**config.mk**
```make
export PLATFORM = ihp-sg13g2
export DESIGN_NAME = wb_select_pipe
export DESIGN_NICKNAME = d
export VERILOG_FILES = /design/src/rtl/wb_pkg.sv /design/src/rtl/wb_sel_mux.sv /design/src/rtl/wb_select_pipe.sv
export SDC_FILE = /design/constraint.sdc
export NUM_CORES = 1
export LEC_CHECK = 0
export BUFFER_PORTS_ARGS = -buffer_cell sg13g2_buf_2
export CAP_MARGIN = 20
export CORE_ASPECT_RATIO = 0.7
export CORE_MARGIN = 20
export CORE_UTILIZATION = 30
export DETAILED_ROUTE_END_ITERATION = 10
export PLACE_DENSITY = 0.61
export SLEW_MARGIN = 20
export SYNTH_ARGS = -nofsm -noshare
export SYNTH_HDL_FRONTEND = slang
export SYNTH_SLANG_ARGS = --single-unit
```
**constraint.sdc**
```tcl
create_clock -name clk -period 1.35 [get_ports clk]
set_input_delay 0.27 -clock clk [delete_from_list [all_inputs] [get_ports clk]]
set_output_delay 0.27 -clock clk [all_outputs]
set_load 0.03 [all_outputs]
```
**src/rtl/wb_pkg.sv**
```systemverilog
// Shared constants and types for the writeback select pipeline.
package wb_pkg;

    localparam int DEFAULT_WIDTH = 32;
    localparam int DEFAULT_AW    = 5;

    localparam int SRC_ALU = 0;
    localparam int SRC_MEM = 1;
    localparam int SRC_PC8 = 2;
    localparam int SRC_IMM = 3;

    localparam int DST_RT = 0;
    localparam int DST_RD = 1;
    localparam int DST_RA = 2;

    localparam int REG_ZERO = 0;

    typedef enum logic [1:0] {
        OCC_EMPTY,
        OCC_ONE,
        OCC_TWO
    } occ_e;

endpackage

```
**src/rtl/wb_sel_mux.sv**
```systemverilog
// Indexed selector over a packed vector of NUM fields; valid_o flags an in-range index.
module wb_sel_mux #(
    parameter int WIDTH = 32,
    parameter int NUM   = 4,
    parameter int IDX_W = $clog2(NUM)
) (
    input  logic [NUM*WIDTH-1:0] in_i,
    input  logic [IDX_W-1:0]     idx_i,
    output logic [WIDTH-1:0]     out_o,
    output logic                 valid_o
);

    // An out-of-range index matches no field, so the output stays zero.
    always_comb begin
        out_o   = '0;
        valid_o = 1'b0;
        for (int unsigned k = 0; k < NUM; k++) begin
            if (idx_i == IDX_W'(k)) begin
                out_o   = in_i[k*WIDTH +: WIDTH];
                valid_o = 1'b1;
            end
        end
    end

endmodule

```
**src/rtl/wb_select_pipe.sv**
```systemverilog
// Registered writeback data/destination select behind a valid/ready handshake,
// with a main + skid register pair so in_ready can be registered at full throughput.
module wb_select_pipe
    import wb_pkg::*;
#(
    parameter int WIDTH   = DEFAULT_WIDTH,
    parameter int NUM_SRC = 4,
    parameter int NUM_DST = 3,
    parameter int AW      = DEFAULT_AW,
    parameter int SEL_W   = $clog2(NUM_SRC),
    parameter int DSEL_W  = $clog2(NUM_DST)
) (
    input  logic                   clk,
    input  logic                   rst_n,
    input  logic                   flush,
    input  logic                   in_valid,
    output logic                   in_ready,
    input  logic [NUM_SRC*WIDTH-1:0] src_data,
    input  logic [SEL_W-1:0]       data_sel,
    input  logic [NUM_DST*AW-1:0]  dst_cand,
    input  logic [DSEL_W-1:0]      dst_sel,
    input  logic                   reg_we_in,
    output logic                   out_valid,
    input  logic                   out_ready,
    output logic [WIDTH-1:0]       wb_data,
    output logic [AW-1:0]          wb_addr,
    output logic                   wb_we,
    output logic                   sel_err
);

    occ_e             state_q;
    logic             out_valid_q;
    logic             in_ready_q;
    logic             sel_err_q;
    logic [WIDTH-1:0] main_data_q, skid_data_q;
    logic [AW-1:0]    main_addr_q, skid_addr_q;
    logic             main_we_q, skid_we_q;

    logic [WIDTH-1:0] mux_data;
    logic [AW-1:0]    mux_addr;
    logic             data_ok, addr_ok;

    logic [WIDTH-1:0] new_data_d;
    logic [AW-1:0]    new_addr_d;
    logic             new_we_d;
    logic             sel_ok_d;
    logic             accept, pop;

    wb_sel_mux #(.WIDTH(WIDTH), .NUM(NUM_SRC), .IDX_W(SEL_W)) u_data_mux (
        .in_i    (src_data),
        .idx_i   (data_sel),
        .out_o   (mux_data),
        .valid_o (data_ok)
    );

    wb_sel_mux #(.WIDTH(AW), .NUM(NUM_DST), .IDX_W(DSEL_W)) u_addr_mux (
        .in_i    (dst_cand),
        .idx_i   (dst_sel),
        .out_o   (mux_addr),
        .valid_o (addr_ok)
    );

    always_comb begin
        new_data_d = data_ok ? mux_data : '0;
        new_addr_d = addr_ok ? mux_addr : '0;
        new_we_d   = reg_we_in && addr_ok && (new_addr_d != AW'(REG_ZERO));
        sel_ok_d   = data_ok && addr_ok;
        accept     = in_valid && in_ready_q;
        pop        = out_valid_q && out_ready;
    end

    // Flush takes priority over both accept and pop; sel_err is left untouched.
    always_ff @(posedge clk or negedge rst_n) begin
        if (!rst_n) begin
            state_q     <= OCC_EMPTY;
            out_valid_q <= 1'b0;
            in_ready_q  <= 1'b1;
            sel_err_q   <= 1'b0;
            main_data_q <= '0;
            main_addr_q <= '0;
            main_we_q   <= 1'b0;
            skid_data_q <= '0;
            skid_addr_q <= '0;
            skid_we_q   <= 1'b0;
        end else if (flush) begin
            state_q     <= OCC_EMPTY;
            out_valid_q <= 1'b0;
            in_ready_q  <= 1'b1;
        end else begin
            if (accept && !sel_ok_d) begin
                sel_err_q <= 1'b1;
            end
            case (state_q)
                OCC_EMPTY: begin
                    if (accept) begin
                        main_data_q <= new_data_d;
                        main_addr_q <= new_addr_d;
                        main_we_q   <= new_we_d;
                        state_q     <= OCC_ONE;
                        out_valid_q <= 1'b1;
                    end
                end
                OCC_ONE: begin
                    if (accept && !pop) begin
                        skid_data_q <= new_data_d;
                        skid_addr_q <= new_addr_d;
                        skid_we_q   <= new_we_d;
                        state_q     <= OCC_TWO;
                        in_ready_q  <= 1'b0;
                    end else if (pop && !accept) begin
                        state_q     <= OCC_EMPTY;
                        out_valid_q <= 1'b0;
                    end else if (accept && pop) begin
                        main_data_q <= new_data_d;
                        main_addr_q <= new_addr_d;
                        main_we_q   <= new_we_d;
                    end
                end
                OCC_TWO: begin
                    if (pop) begin
                        main_data_q <= skid_data_q;
                        main_addr_q <= skid_addr_q;
                        main_we_q   <= skid_we_q;
                        state_q     <= OCC_ONE;
                        in_ready_q  <= 1'b1;
                    end
                end
                default: begin
                    state_q     <= OCC_EMPTY;
                    out_valid_q <= 1'b0;
                    in_ready_q  <= 1'b1;
                end
            endcase
        end
    end

    assign in_ready  = in_ready_q;
    assign out_valid = out_valid_q;
    assign wb_data   = main_data_q;
    assign wb_addr   = main_addr_q;
    assign wb_we     = main_we_q;
    assign sel_err   = sel_err_q;

endmodule

```
* Word level (Yosys, flattened, before mapping)
Cells that the tools add are included.
** Storage, ports and cells
- Register bits after elaboration :: 81
- Bits in latches :: 0
- Bits in writable memories :: 0
- Bits in read-only memories :: 0
- Output and inout bits :: 41
- Logic and storage cells :: 103
- Memories :: 0
** Cells by class
- $add $sub $neg :: 0
- Multipliers :: 0
- Divide/modulo/power cells :: 0
- Magnitude comparators :: 0
- Equal/unequal tests :: 20
- Shifts and indexed selects :: 0
- Multiplexer cells :: 49
- Bitwise operators :: 1
- Reductions and logical operators :: 23
** Operator list (number)
- $mux 32 :: 10
- $pmux 32 s3 :: 1
- $mux 5 :: 9
- $mux 1 :: 19
- $ne 3x3->1 const B :: 5
- $pmux 5 s3 :: 1
- $ne 2x2->1 const B :: 7
- $mux 2 :: 5
- $logic_and 1x1->1 :: 9
- $pmux 1 s3 :: 3
- $reduce_and 3->1 :: 3
- $eq 2x2->1 const B :: 4
- $reduce_and 7->1 :: 1
- $eq 2x1->1 const B :: 3
- $logic_not 2->1 :: 3
- $pmux 2 s3 :: 1
- $reduce_bool 5->1 :: 1
- $ne 4x4->1 const B :: 1
- $reduce_and 4->1 :: 1
- $logic_not 1->1 :: 3
- $reduce_bool 3->1 :: 1
- $reduce_and 2->1 :: 1
- $not 1->1 :: 1

* Logic depth before layout (Yosys ltp)
Gate-level depths: netlist (run 1).
- Depth after elaboration :: 11
- Depth in mapped cells :: 7

* Hierarchy
From an unflattened synthesis (run 1), not the netlist that was laid out.
** Unflattened totals
- Cell total of the unflattened synthesis :: 341
- Area, all modules :: 8714.5 µm²
** Modules (own cells, without submodules)
- wb_select_pipe :: times used 1, cells each 282, area an instance 6898.3 µm²
- wb_sel_mux at u_data_mux :: times used 1, cells each 42, area an instance 1535.0 µm²
- wb_sel_mux at u_addr_mux :: times used 1, cells each 17, area an instance 281.2 µm²

* Worst setup path before layout (run 1)
Ideal clock, no wire load.
- Kind :: reg2reg
- Start point :: reg out_valid_q, in the netlist out_valid
- End point :: reg main_addr_q[0], in the netlist wb_addr[0]
- Library setup time :: 122 ps
- Arrival :: 1071 ps
- Required time :: 1228 ps
- Slack :: 156 ps
- Cell stages (with the launch flop) :: 8
- Path buffers :: 2
- Clock period less this slack :: 1194 ps
- Path through :: dfrbpq_1 nand2_2 mux2_2 o21ai_1 and2_2 buf_16 buf_16 mux2_1
** On the way
- Longest elaborated chain between the ends :: 5
- Elaborated cells between the ends (all ways) :: 10
- Classes of those cells :: 4 x eq/ne; 6 x reduce/logical
** RTL lines
- from (decl) :: RTL line wb_select_pipe.sv:32 : logic out_valid_q;
- from (signal assigned) :: RTL line wb_select_pipe.sv:76 : out_valid_q <= 1'b0;
- from (signal assigned) :: RTL line wb_select_pipe.sv:87 : out_valid_q <= 1'b0;
- from (signal assigned) :: RTL line wb_select_pipe.sv:100 : out_valid_q <= 1'b1;
- $logic_and 1x1->1 * :: RTL line wb_select_pipe.sv:69 : pop = out_valid_q && out_ready;
- $logic_not 1->1 :: RTL line wb_select_pipe.sv:104 : if (accept && !pop) begin
- $logic_and 1x1->1 :: RTL line wb_select_pipe.sv:104
- $ne 2x2->1 (no line)
- $reduce_and 7->1 (no line) *
- to (signal assigned) :: RTL line wb_select_pipe.sv:97 : main_addr_q <= new_addr_d;
- to (signal assigned) :: RTL line wb_select_pipe.sv:115 : main_addr_q <= new_addr_d;
- to (signal assigned) :: RTL line wb_select_pipe.sv:122 : main_addr_q <= skid_addr_q;
- to (decl) :: RTL line wb_select_pipe.sv:36 : logic [AW-1:0] main_addr_q, skid_addr_q;
Every way passes the cells marked *; elsewhere a longest branch is shown, timed or not.
A chain may end at the register's enable or synchronous reset.

* Worst setup path after layout (run 1)
- Start point :: reg out_valid_q, in the netlist out_valid
- End point :: reg main_data_q[18], in the netlist wb_data[18]
** On the way
- Longest elaborated chain between the ends :: 5
- Elaborated cells between the ends (all ways) :: 10
- Classes of those cells :: 4 x eq/ne; 6 x reduce/logical
** RTL lines
- $logic_and 1x1->1 * :: RTL line wb_select_pipe.sv:69
- $logic_not 1->1 :: RTL line wb_select_pipe.sv:104
- $logic_and 1x1->1 :: RTL line wb_select_pipe.sv:104
- $ne 2x2->1 (no line)
- $reduce_and 7->1 (no line) *
- to (signal assigned) :: RTL line wb_select_pipe.sv:96 : main_data_q <= new_data_d;
- to (signal assigned) :: RTL line wb_select_pipe.sv:114 : main_data_q <= new_data_d;
- to (signal assigned) :: RTL line wb_select_pipe.sv:121 : main_data_q <= skid_data_q;
- to (decl) :: RTL line wb_select_pipe.sv:35 : logic [WIDTH-1:0] main_data_q, skid_data_q;
Marked as above.

==> results of run 1 <==
==> worst max path at each step <==
stage               from             end  slack, ns
4_1_cts         in_ready  skid_data_q[0]       0.05
6_report       out_valid     wb_data[18]       0.10
2_1_floorplan  out_valid      wb_addr[0]       0.16
3_3_place_gp   out_ready     wb_data[18]       0.02
5_1_grt        out_valid     wb_data[18]     0.0003
3_5_place_dp   out_ready  skid_data_q[0]     -0.006
==> worst reg2reg max path, delay by kind of cell (launching register included) <==
kind,cells,stage delay [ns]
buffers and inverters,2,0.18
AO/OA/AOI/OAI,1,0.12
multiplexers,2,0.33
AND/OR/NAND/NOR,2,0.26
flip-flops,1,0.24
==> layer usage <==
metal | wire [um] | vias up | track usage
Metal1 | - | 1806 | -
Metal4 | 248 | 0 | 0
Metal5 | 0 | - | 0
Metal2 | 11000 | 1538 | 0.154
Metal3 | 8660 | 24 | 0.100
==> kinds of logic after synthesis <==
logic type / after synthesis / synth area share
AO/OA/AOI/OAI: 29 / 0.0340
flip-flops: 81 / 0.482
multiplexers: 138 / 0.384
AND/OR/NAND/NOR: 41 / 0.0443
buffers and inverters: 28 / 0.0554
==> where the power goes <==
part	internal, mW	total (mW)	switching [mW]
combinational	1.13	2.10	0.973
sequential	4.58	4.92	0.333
clock	1.80	2.61	0.802
total	7.52	9.62	2.11
==> what timing repair did <==
action | CTS | global route
setup buffers | 0 | 0
resized for setup | 0 | 2
endpoints found under the setup margin | 0 | 27
==> cells in the final DEF, fill, tap and decap left out <==
master    instances
nor4_2            1
a21o_1            1
nor3_1            1
and2_2            1
buf_8            17
inv_2             1
nor2_1           12
and3_1            1
a221oi_1          1
dfrbpq_1         81
mux2_2            8
nand2_2           1
a21oi_1          17
or2_1             1
or2_2             1
nand2b_1          4
nand3_1           4
a22oi_1           4
and2_1            2
inv_1            18
nor2b_2           2
buf_16           16
nand4_1           2
mux2_1           98
nand2_1           7
buf_2           201
o21ai_1           6
mux4_1           32
buf_1            24
nand2b_2          1
buf_4             7
==> area by class of cell <==
cell class              instances  area, um2
multi-input cells             208       3810
flip-flops and latches         81       3970
repair buffers                248       2480
fillers                      1540      15000
clock inverters                15       81.6
inverters                       4       23.6
clock buffers                  17        749
==> state kept, by name (all words and copies together) (netlist names) <==
signal       flops
state_q          2
wb_addr          5
skid_data_q     32
in_ready         1
skid_addr_q      5
wb_data         32
wb_we            1
skid_we_q        1
sel_err          1
out_valid        1
==> stage by stage <==
step           instance area [um2]  instances  setup WS [ns]  power, mW
2_1_floorplan                 8220        317          0.156       6.24
3_3_place_gp                 10300        540         0.0173       7.03
3_5_place_dp                 10300        541       -0.00618       7.09
4_1_cts                      11100        573         0.0487       9.74
5_1_grt                      11100        573       0.000252       10.0
6_report                     11100        573          0.103       9.62
==> impl_metrics.json, run 1 <==
{
  "finalSetupViolCount": 0,
  "min_period_over_period": 0.924,
  "numCtsBuffers": 17,
  "grt-ovfl-total": 0,
  "critPathTopFamily": "multiplexers",
  "ff2ff_setup_slack_ns": 0.10,
  "n_tap_cell": 0,
  "hold_buffers": 0,
  "violations": "fanout limit",
  "fp.dieArea_um2": 42500,
  "slew_headroom": 0.913,
  "timing.hold.ws_ns": 0.157,
  "synth_top_area_cell": "dfrbpq_1",
  "final_nets": 713,
  "rsz0062_at_grt": "false",
  "drtAntennaViolNets": 0,
  "hold_start": "flush",
  "rr_startpoint": "out_valid",
  "crit_buf_inv": 2,
  "cts_max_level": 4,
  "drt_drc_violations_left": 0,
  "hold_end": "in_ready",
  "tightest_slew_ns": 0.218,
  "slowest_delay_ns": 0.24,
  "ys_top_cells_by_count": "mux2_1, dfrbpq_1, mux4_1, a21oi_1, nor2_1",
  "yosysMostFrequentCell": "mux2_1",
  "cap_violations": 0,
  "initial_core_util": 0.315,
  "clock_sinks": 81,
  "arrival_ns": 1.42,
  "grt_pass1_vias": 3859,
  "critPathSlowestCell": "dfrbpq_1",
  "antenna_found_initial": 0,
  "fin_util": 0.426,
  "first_pass_iters": 4,
  "n_antenna_cell": 0,
  "vdd_drop_max_mv": 13.5,
  "synth_cell_types": 31,
  "wl_mm": 19.9,
  "die_w_um": 238,
  "finalClockSkew_ns": 0.00413,
  "drive_gt1_frac": 0.449,
  "crit_cells": 7,
  "ys.flop_type": "dfrbpq_1",
  "cts_tree": "built",
  "finalHoldViolations": 0,
  "dp_hpwl_mm": 16.9,
  "synth_fp_nets": 470,
  "fanout_violations": 1,
  "core_area_um2": 26100,
  "syn_inst": 317,
  "crit_fanout": 8,
  "via_per_inst": 5.88,
  "required_ns": 1.52,
  "power_density_nw_per_um2": 866,
  "tns_ns": 0,
  "grt_max_degree": 17,
  "syn_avg_cell_area_um2": 25.9,
  "vias": 3368,
  "ys_ff_latch": 81,
  "p_leak_nw": 1030,
  "path_class": "flip-flop to flip-flop",
  "synth_top_area_frac": 0.482,
  "grt_usage": 0.0618,
  "critPathLaunchType": "flip-flop",
  "worstReg2RegEnd": "wb_data[18]",
  "drt-initial-drc-count": 143,
  "ios": 194,
  "io_buffers": 193,
  "root_buffer": "buf_8",
  "clk_path_buf_depth": 2,
  "yosysSeqAreaShare": 0.482,
  "fmax_mhz": 802,
  "fin_crit_ns": 1.25,
  "die_h_um": 179,
  "syn_to_final_growth_pct": 35.1,
  "insertion_delay_ns": 0.29,
  "whs_path_depth": 2,
  "worstPathCellList": "nand2_2 -> mux2_2 -> o21ai_1 -> and2_2 -> buf_8 -> buf_8 -> mux2_2",
  "status": "complete, but fails checks",
  "ys_warn_count": 1,
  "gp_congestion": 0.588,
  "hold_path.class": "input port to flip-flop",
  "netlist_top_cells_area": "dfrbpq_1, mux2_1, mux4_1, buf_16, mux2_2",
  "cp-end-kind": "flip-flop",
  "synth.cell_area_um2": 8220,
  "wire_per_inst_um": 34.7,
  "drv_slew": 0,
  "r2r_cells": 7,
  "rows": 35,
  "clk_transition_reported_paths_ns": 0.03,
  "grt_pass1_wl_mm": 29.1
}
No activity file was read; power rests on OpenSTA's default activity.
==> run 2, diff against run 1 <==
- CELL_PAD_IN_SITES_DETAIL_PLACEMENT: not set -> 1
- CELL_PAD_IN_SITES_GLOBAL_PLACEMENT: not set -> 2
- PLACE_DENSITY: 0.61 -> 0.8
- clock period: 1.35 -> 1.5 ns (I/O delays scaled with it)
==> impl_metrics.json, run 2 (synthesis gave the netlist of run 1 again) <==
{
  "combPwrFrac": 0.217,
  "p_int_mw": 6.73,
  "dp_hpwl_mm": 17.9,
  "path_class": "flip-flop to flip-flop",
  "grt_pass1_vias": 4059,
  "clockPowerShare": 0.272,
  "n_antenna_cell": 0,
  "drt_drc_violations_left": 0,
  "final_common_cell": "buf_2",
  "finalClockSkew_ns": 0.00378,
  "netSwitchingFraction": 0.223,
  "p_leak_nw": 992,
  "finalSetupViolCount": 0,
  "layout_common_cells": "buf_2, mux2_1, dfrbpq_1",
  "via_per_inst": 6.11,
  "drive_gt1_frac": 0.437,
  "cts_resized": 0,
  "first_pass_iters": 4,
  "die_h_um": 179,
  "wl_mm": 21.4,
  "rows": 35,
  "hold_start": "flush",
  "r2r_cells": 8,
  "slowest_delay_ns": 0.20,
  "final_area_um2": 10900,
  "insertion_delay_ns": 0.30,
  "rr_startpoint": "in_ready",
  "fmax_mhz": 751,
  "grt-ovfl-total": 0,
  "hold_end": "in_ready",
  "grt_max_degree": 17,
  "status": "complete, but fails checks",
  "slew_headroom": 0.905,
  "drtAntennaViolNets": 0,
  "fin_crit_ns": 1.33,
  "rsz0062_at_grt": "false",
  "tightest_slew_ns": 0.238,
  "die_w_um": 238,
  "p_seq_frac": 0.511,
  "worstReg2RegEnd": "skid_addr_q[1]",
  "drt-initial-drc-count": 114,
  "numCtsBuffers": 17,
  "critPathSlowestCell": "dfrbpq_1",
  "fp.dieArea_um2": 42500,
  "setup_ws_ns": 0.168,
  "violations": "fanout limit",
  "hold_buffers": 0,
  "finalHoldViolations": 0,
  "n_tap_cell": 0,
  "required_ns": 1.66,
  "wire_per_inst_um": 37.6,
  "clock_sinks": 81,
  "min_period_over_period": 0.888,
  "syn_to_final_growth_pct": 32.2,
  "crit_fanout": 7,
  "cts_max_level": 4,
  "tns_ns": 0,
  "critPathLaunchType": "flip-flop",
  "worstPathCellList": "nand2b_2 -> buf_1 -> nor4_1 -> buf_2 -> buf_1 -> buf_2 -> nor2_1 -> a21oi_1",
  "core_area_um2": 26100,
  "vias": 3480,
  "ios": 194,
  "cts_tree": "built",
  "hold_path.class": "input port to flip-flop",
  "power_density_nw_per_um2": 797,
  "clk_path_buf_depth": 2,
  "cp-end-kind": "flip-flop",
  "vdd_drop_max_mv": 10.2,
  "power.switching_mw": 1.94,
  "clk_transition_reported_paths_ns": 0.03,
  "final_nets": 710,
  "cap_violations": 0,
  "initial_core_util": 0.315,
  "grt_pass1_wl_mm": 31.3,
  "drv_slew": 0,
  "post-cts-setup-buffers": 0,
  "grt_usage": 0.0660,
  "antenna_found_initial": 0,
  "arrival_ns": 1.49,
  "io_buffers": 193,
  "gp_congestion": 0.591,
  "timing.hold.ws_ns": 0.174,
  "whs_path_depth": 2,
  "ff2ff_setup_slack_ns": 0.17,
  "pre_cts_slack_ns": 0.0389,
  "postPlaceCellArea_um2": 10000,
  "fanout_violations": 1,
  "root_buffer": "buf_8"
}
## run 2: cell count changes in the layout (fill, tap and decap cells not counted), sizes merged
cell	before	now
buf	265	262
## run 2: layout make-up
class / count / area [um2]
clock buffer: 17 / 749
sequential: 81 / 3970
timing repair buffer: 245 / 2250
multi-input combinational: 208 / 3800
fill: 1704 / 15200
inverter: 4 / 23.6
clock inverter: 15 / 81.6
## run 2: per-layer routing
layer	track usage	share of wire	routed length [um]	vias to the layer above
Metal1	-	-	-	1787
Metal2	0.170	0.57	12300	1673
Metal3	0.102	0.42	9050	20
Metal4	0.000739	0.0048	102	0
Metal5	0	0	0	-
## run 2: through the flow
stage          cells  power [mW]  utilization
5_1_grt          570        9.01        0.417
3_5_place_dp     538        6.36        0.385
6_report         570        8.67        0.417
3_3_place_gp     538        6.29        0.385
4_1_cts          570        8.76        0.417
2_1_floorplan    317        5.61            -
## run 2: how the worst max path moves through the flow
stage / startpoint / end / cells after the start
floorplan: data_sel[0] / wb_data[11] / 5
global placement: out_ready / skid_data_q[15] / 7
detailed placement: out_ready / skid_addr_q[0] / 9
CTS: in_ready / skid_addr_q[1] / 8
global route: in_ready / skid_addr_q[1] / 8
finish: in_ready / skid_addr_q[1] / 8
## run 2: power groups by stage
stage	combinational (mW)	clock [mW]	sequential [mW]
2_1_floorplan	0.886	0	4.73
5_1_grt	2.02	2.49	4.51
3_5_place_dp	1.91	0	4.45
4_1_cts	1.92	2.40	4.44
3_3_place_gp	1.86	0	4.43
6_report	1.88	2.36	4.43
## run 2: critical path: cells and delay by family (launching register included)
kind	cells	cell delay [ns]
and+or+nand+nor	3	0.36
AOI/OAI and AO/OA	1	0.08
DFF	1	0.20
buffers and inverters	4	0.55
==> run 3, diff against run 2 <==
- CORE_MARGIN: 20 -> not set
==> impl_metrics.json, run 3 (synthesis gave the netlist of run 1 again) <==
{
  "io_buffers": 193,
  "numCtsBuffers": 17,
  "min_period_over_period": 0.883,
  "die_h_um": 174,
  "core_area_um2": 26800,
  "cts_max_level": 4,
  "power_density_nw_per_um2": 794,
  "wl_metal3_mm": 8.70,
  "root_buffer": "buf_8",
  "gp_congestion": 0.600,
  "p_seq_frac": 0.511,
  "tightest_slew_ns": 0.246,
  "post-cts-setup-buffers": 0,
  "fmax_mhz": 755,
  "grt_max_degree": 17,
  "antenna_found_initial": 0,
  "vias": 3385,
  "drive_gt1_frac": 0.438,
  "wl_mm": 20.5,
  "via_per_inst": 5.95,
  "final_nets": 709,
  "total_power_mw": 8.66,
  "drtAntennaViolNets": 0,
  "hold_path.class": "input port to flip-flop",
  "ios": 194,
  "cts_tree": "built",
  "critPathSlowestCell": "dfrbpq_1",
  "die_w_um": 233,
  "clockPowerShare": 0.272,
  "wl_metal4_um": 102,
  "rsz0062_at_grt": "false",
  "wire_per_inst_um": 36.1,
  "cts_resized": 0,
  "finalSetupViolCount": 0,
  "n_tap_cell": 0,
  "insertion_delay_ns": 0.30,
  "final_common_cell": "buf_2",
  "initial_core_util": 0.306,
  "p_leak_nw": 1040,
  "fin_crit_ns": 1.33,
  "p_int_mw": 6.74,
  "slowest_delay_ns": 0.20,
  "worst_path_most_repeated_cell": "mux2_2",
  "hold_buffers": 0,
  "combPwrFrac": 0.217,
  "syn_to_final_growth_pct": 32.7,
  "vdd_drop_max_mv": 11.4,
  "drv_slew": 0,
  "layout_common_cells": "buf_2, mux2_1, dfrbpq_1",
  "finalClockSkew_ns": 0.00594,
  "power.switching_mw": 1.92,
  "clk_path_buf_depth": 2,
  "violations": "fanout limit",
  "worstPathCellList": "nand2b_2 -> mux2_2 -> o21ai_1 -> and2_2 -> buf_4 -> buf_1 -> mux2_2",
  "grt-ovfl-total": 0,
  "grt_pass1_wl_mm": 31.0,
  "crit_fanout": 6,
  "status": "complete, but fails checks",
  "fanout_violations": 1,
  "arrival_ns": 1.50,
  "whs_path_depth": 2,
  "fp.dieArea_um2": 40400,
  "tns_ns": 0,
  "n_antenna_cell": 0,
  "path_class": "flip-flop to flip-flop",
  "final_area_um2": 10900,
  "drt_drc_violations_left": 0,
  "postPlaceCellArea_um2": 10100,
  "wl_metal2_mm": 11.7,
  "r2r_cells": 7,
  "grt_pass1_vias": 4014,
  "clk_transition_reported_paths_ns": 0.03,
  "clock_sinks": 81,
  "required_ns": 1.68,
  "first_pass_iters": 4,
  "grt_usage": 0.0680,
  "cap_violations": 0,
  "dp_cells": 537,
  "rows": 36,
  "layoutNonFillerInstCount": 569,
  "ff2ff_setup_slack_ns": 0.17,
  "finalHoldViolations": 0,
  "cp-end-kind": "flip-flop",
  "slew_headroom": 0.902,
  "netSwitchingFraction": 0.222,
  "fillers": 1770,
  "drt-initial-drc-count": 122,
  "dp_hpwl_mm": 17.3,
  "critPathLaunchType": "flip-flop"
}
[run 3: cell types whose count changed in the layout (fill, tap and decap cells not counted)]
cell   previous run  this run
buf_4             4         7
buf_1            28        27
buf_8             5         7
buf_2           209       204
[run 3: path summary, 6_finish.rpt]
kind | startpoint | end
worst max-delay path | in_ready | wb_data[19]
min in group asynchronous | rst_n | skid_we_q
max in group asynchronous | rst_n | skid_data_q[30]
worst min register to register | wb_we | wb_we
worst min-delay path | flush | state_q[0]
worst max register to register | in_ready | wb_data[19]
[run 3: power by group through the flow]
stage	Clock [mW]	Combinational [mW]	Sequential, mW
finish	2.35	1.88	4.42
global route	2.49	2.03	4.51
CTS	2.39	1.92	4.44
detailed placement	0	1.91	4.46
global placement	0	1.87	4.43
floorplan	0	0.886	4.73
[run 3: area by class of cell]
cell class,instances,area [um2],area share
multi-input combinational,208,3800,0.348
clock inverter,15,81.6,0.00748
sequential,81,3970,0.364
timing repair buffer,244,2290,0.210
inverter,4,23.6,0.00216
clock buffer,17,749,0.0687
[run 3: worst max-delay path: cells and delay by family (launching register included)]
kind,cells,cell delay (ns)
AND/OR/NAND/NOR,2,0.30
flip-flops,1,0.20
buffers and inverters,2,0.24
AO/OA/AOI/OAI,1,0.12
multiplexers,2,0.34
[run 3: metal layers]
layer / share of wire / vias to the layer above / track usage
Metal1: - / 1788 / -
Metal2: 0.57 / 1576 / 0.175
Metal3: 0.42 / 21 / 0.105
Metal4: 0.0050 / 0 / 0
Metal5: 0 / - / 0
[run 3: through the flow]
stage	hold WS (ns)	setup slack, ns	utilization
2_1_floorplan	0.267	0.303	-
3_3_place_gp	0.293	0.102	0.376
3_5_place_dp	0.290	0.0274	0.376
4_1_cts	0.154	0.141	0.407
5_1_grt	0.151	0.0422	0.407
6_report	0.170	0.175	0.407
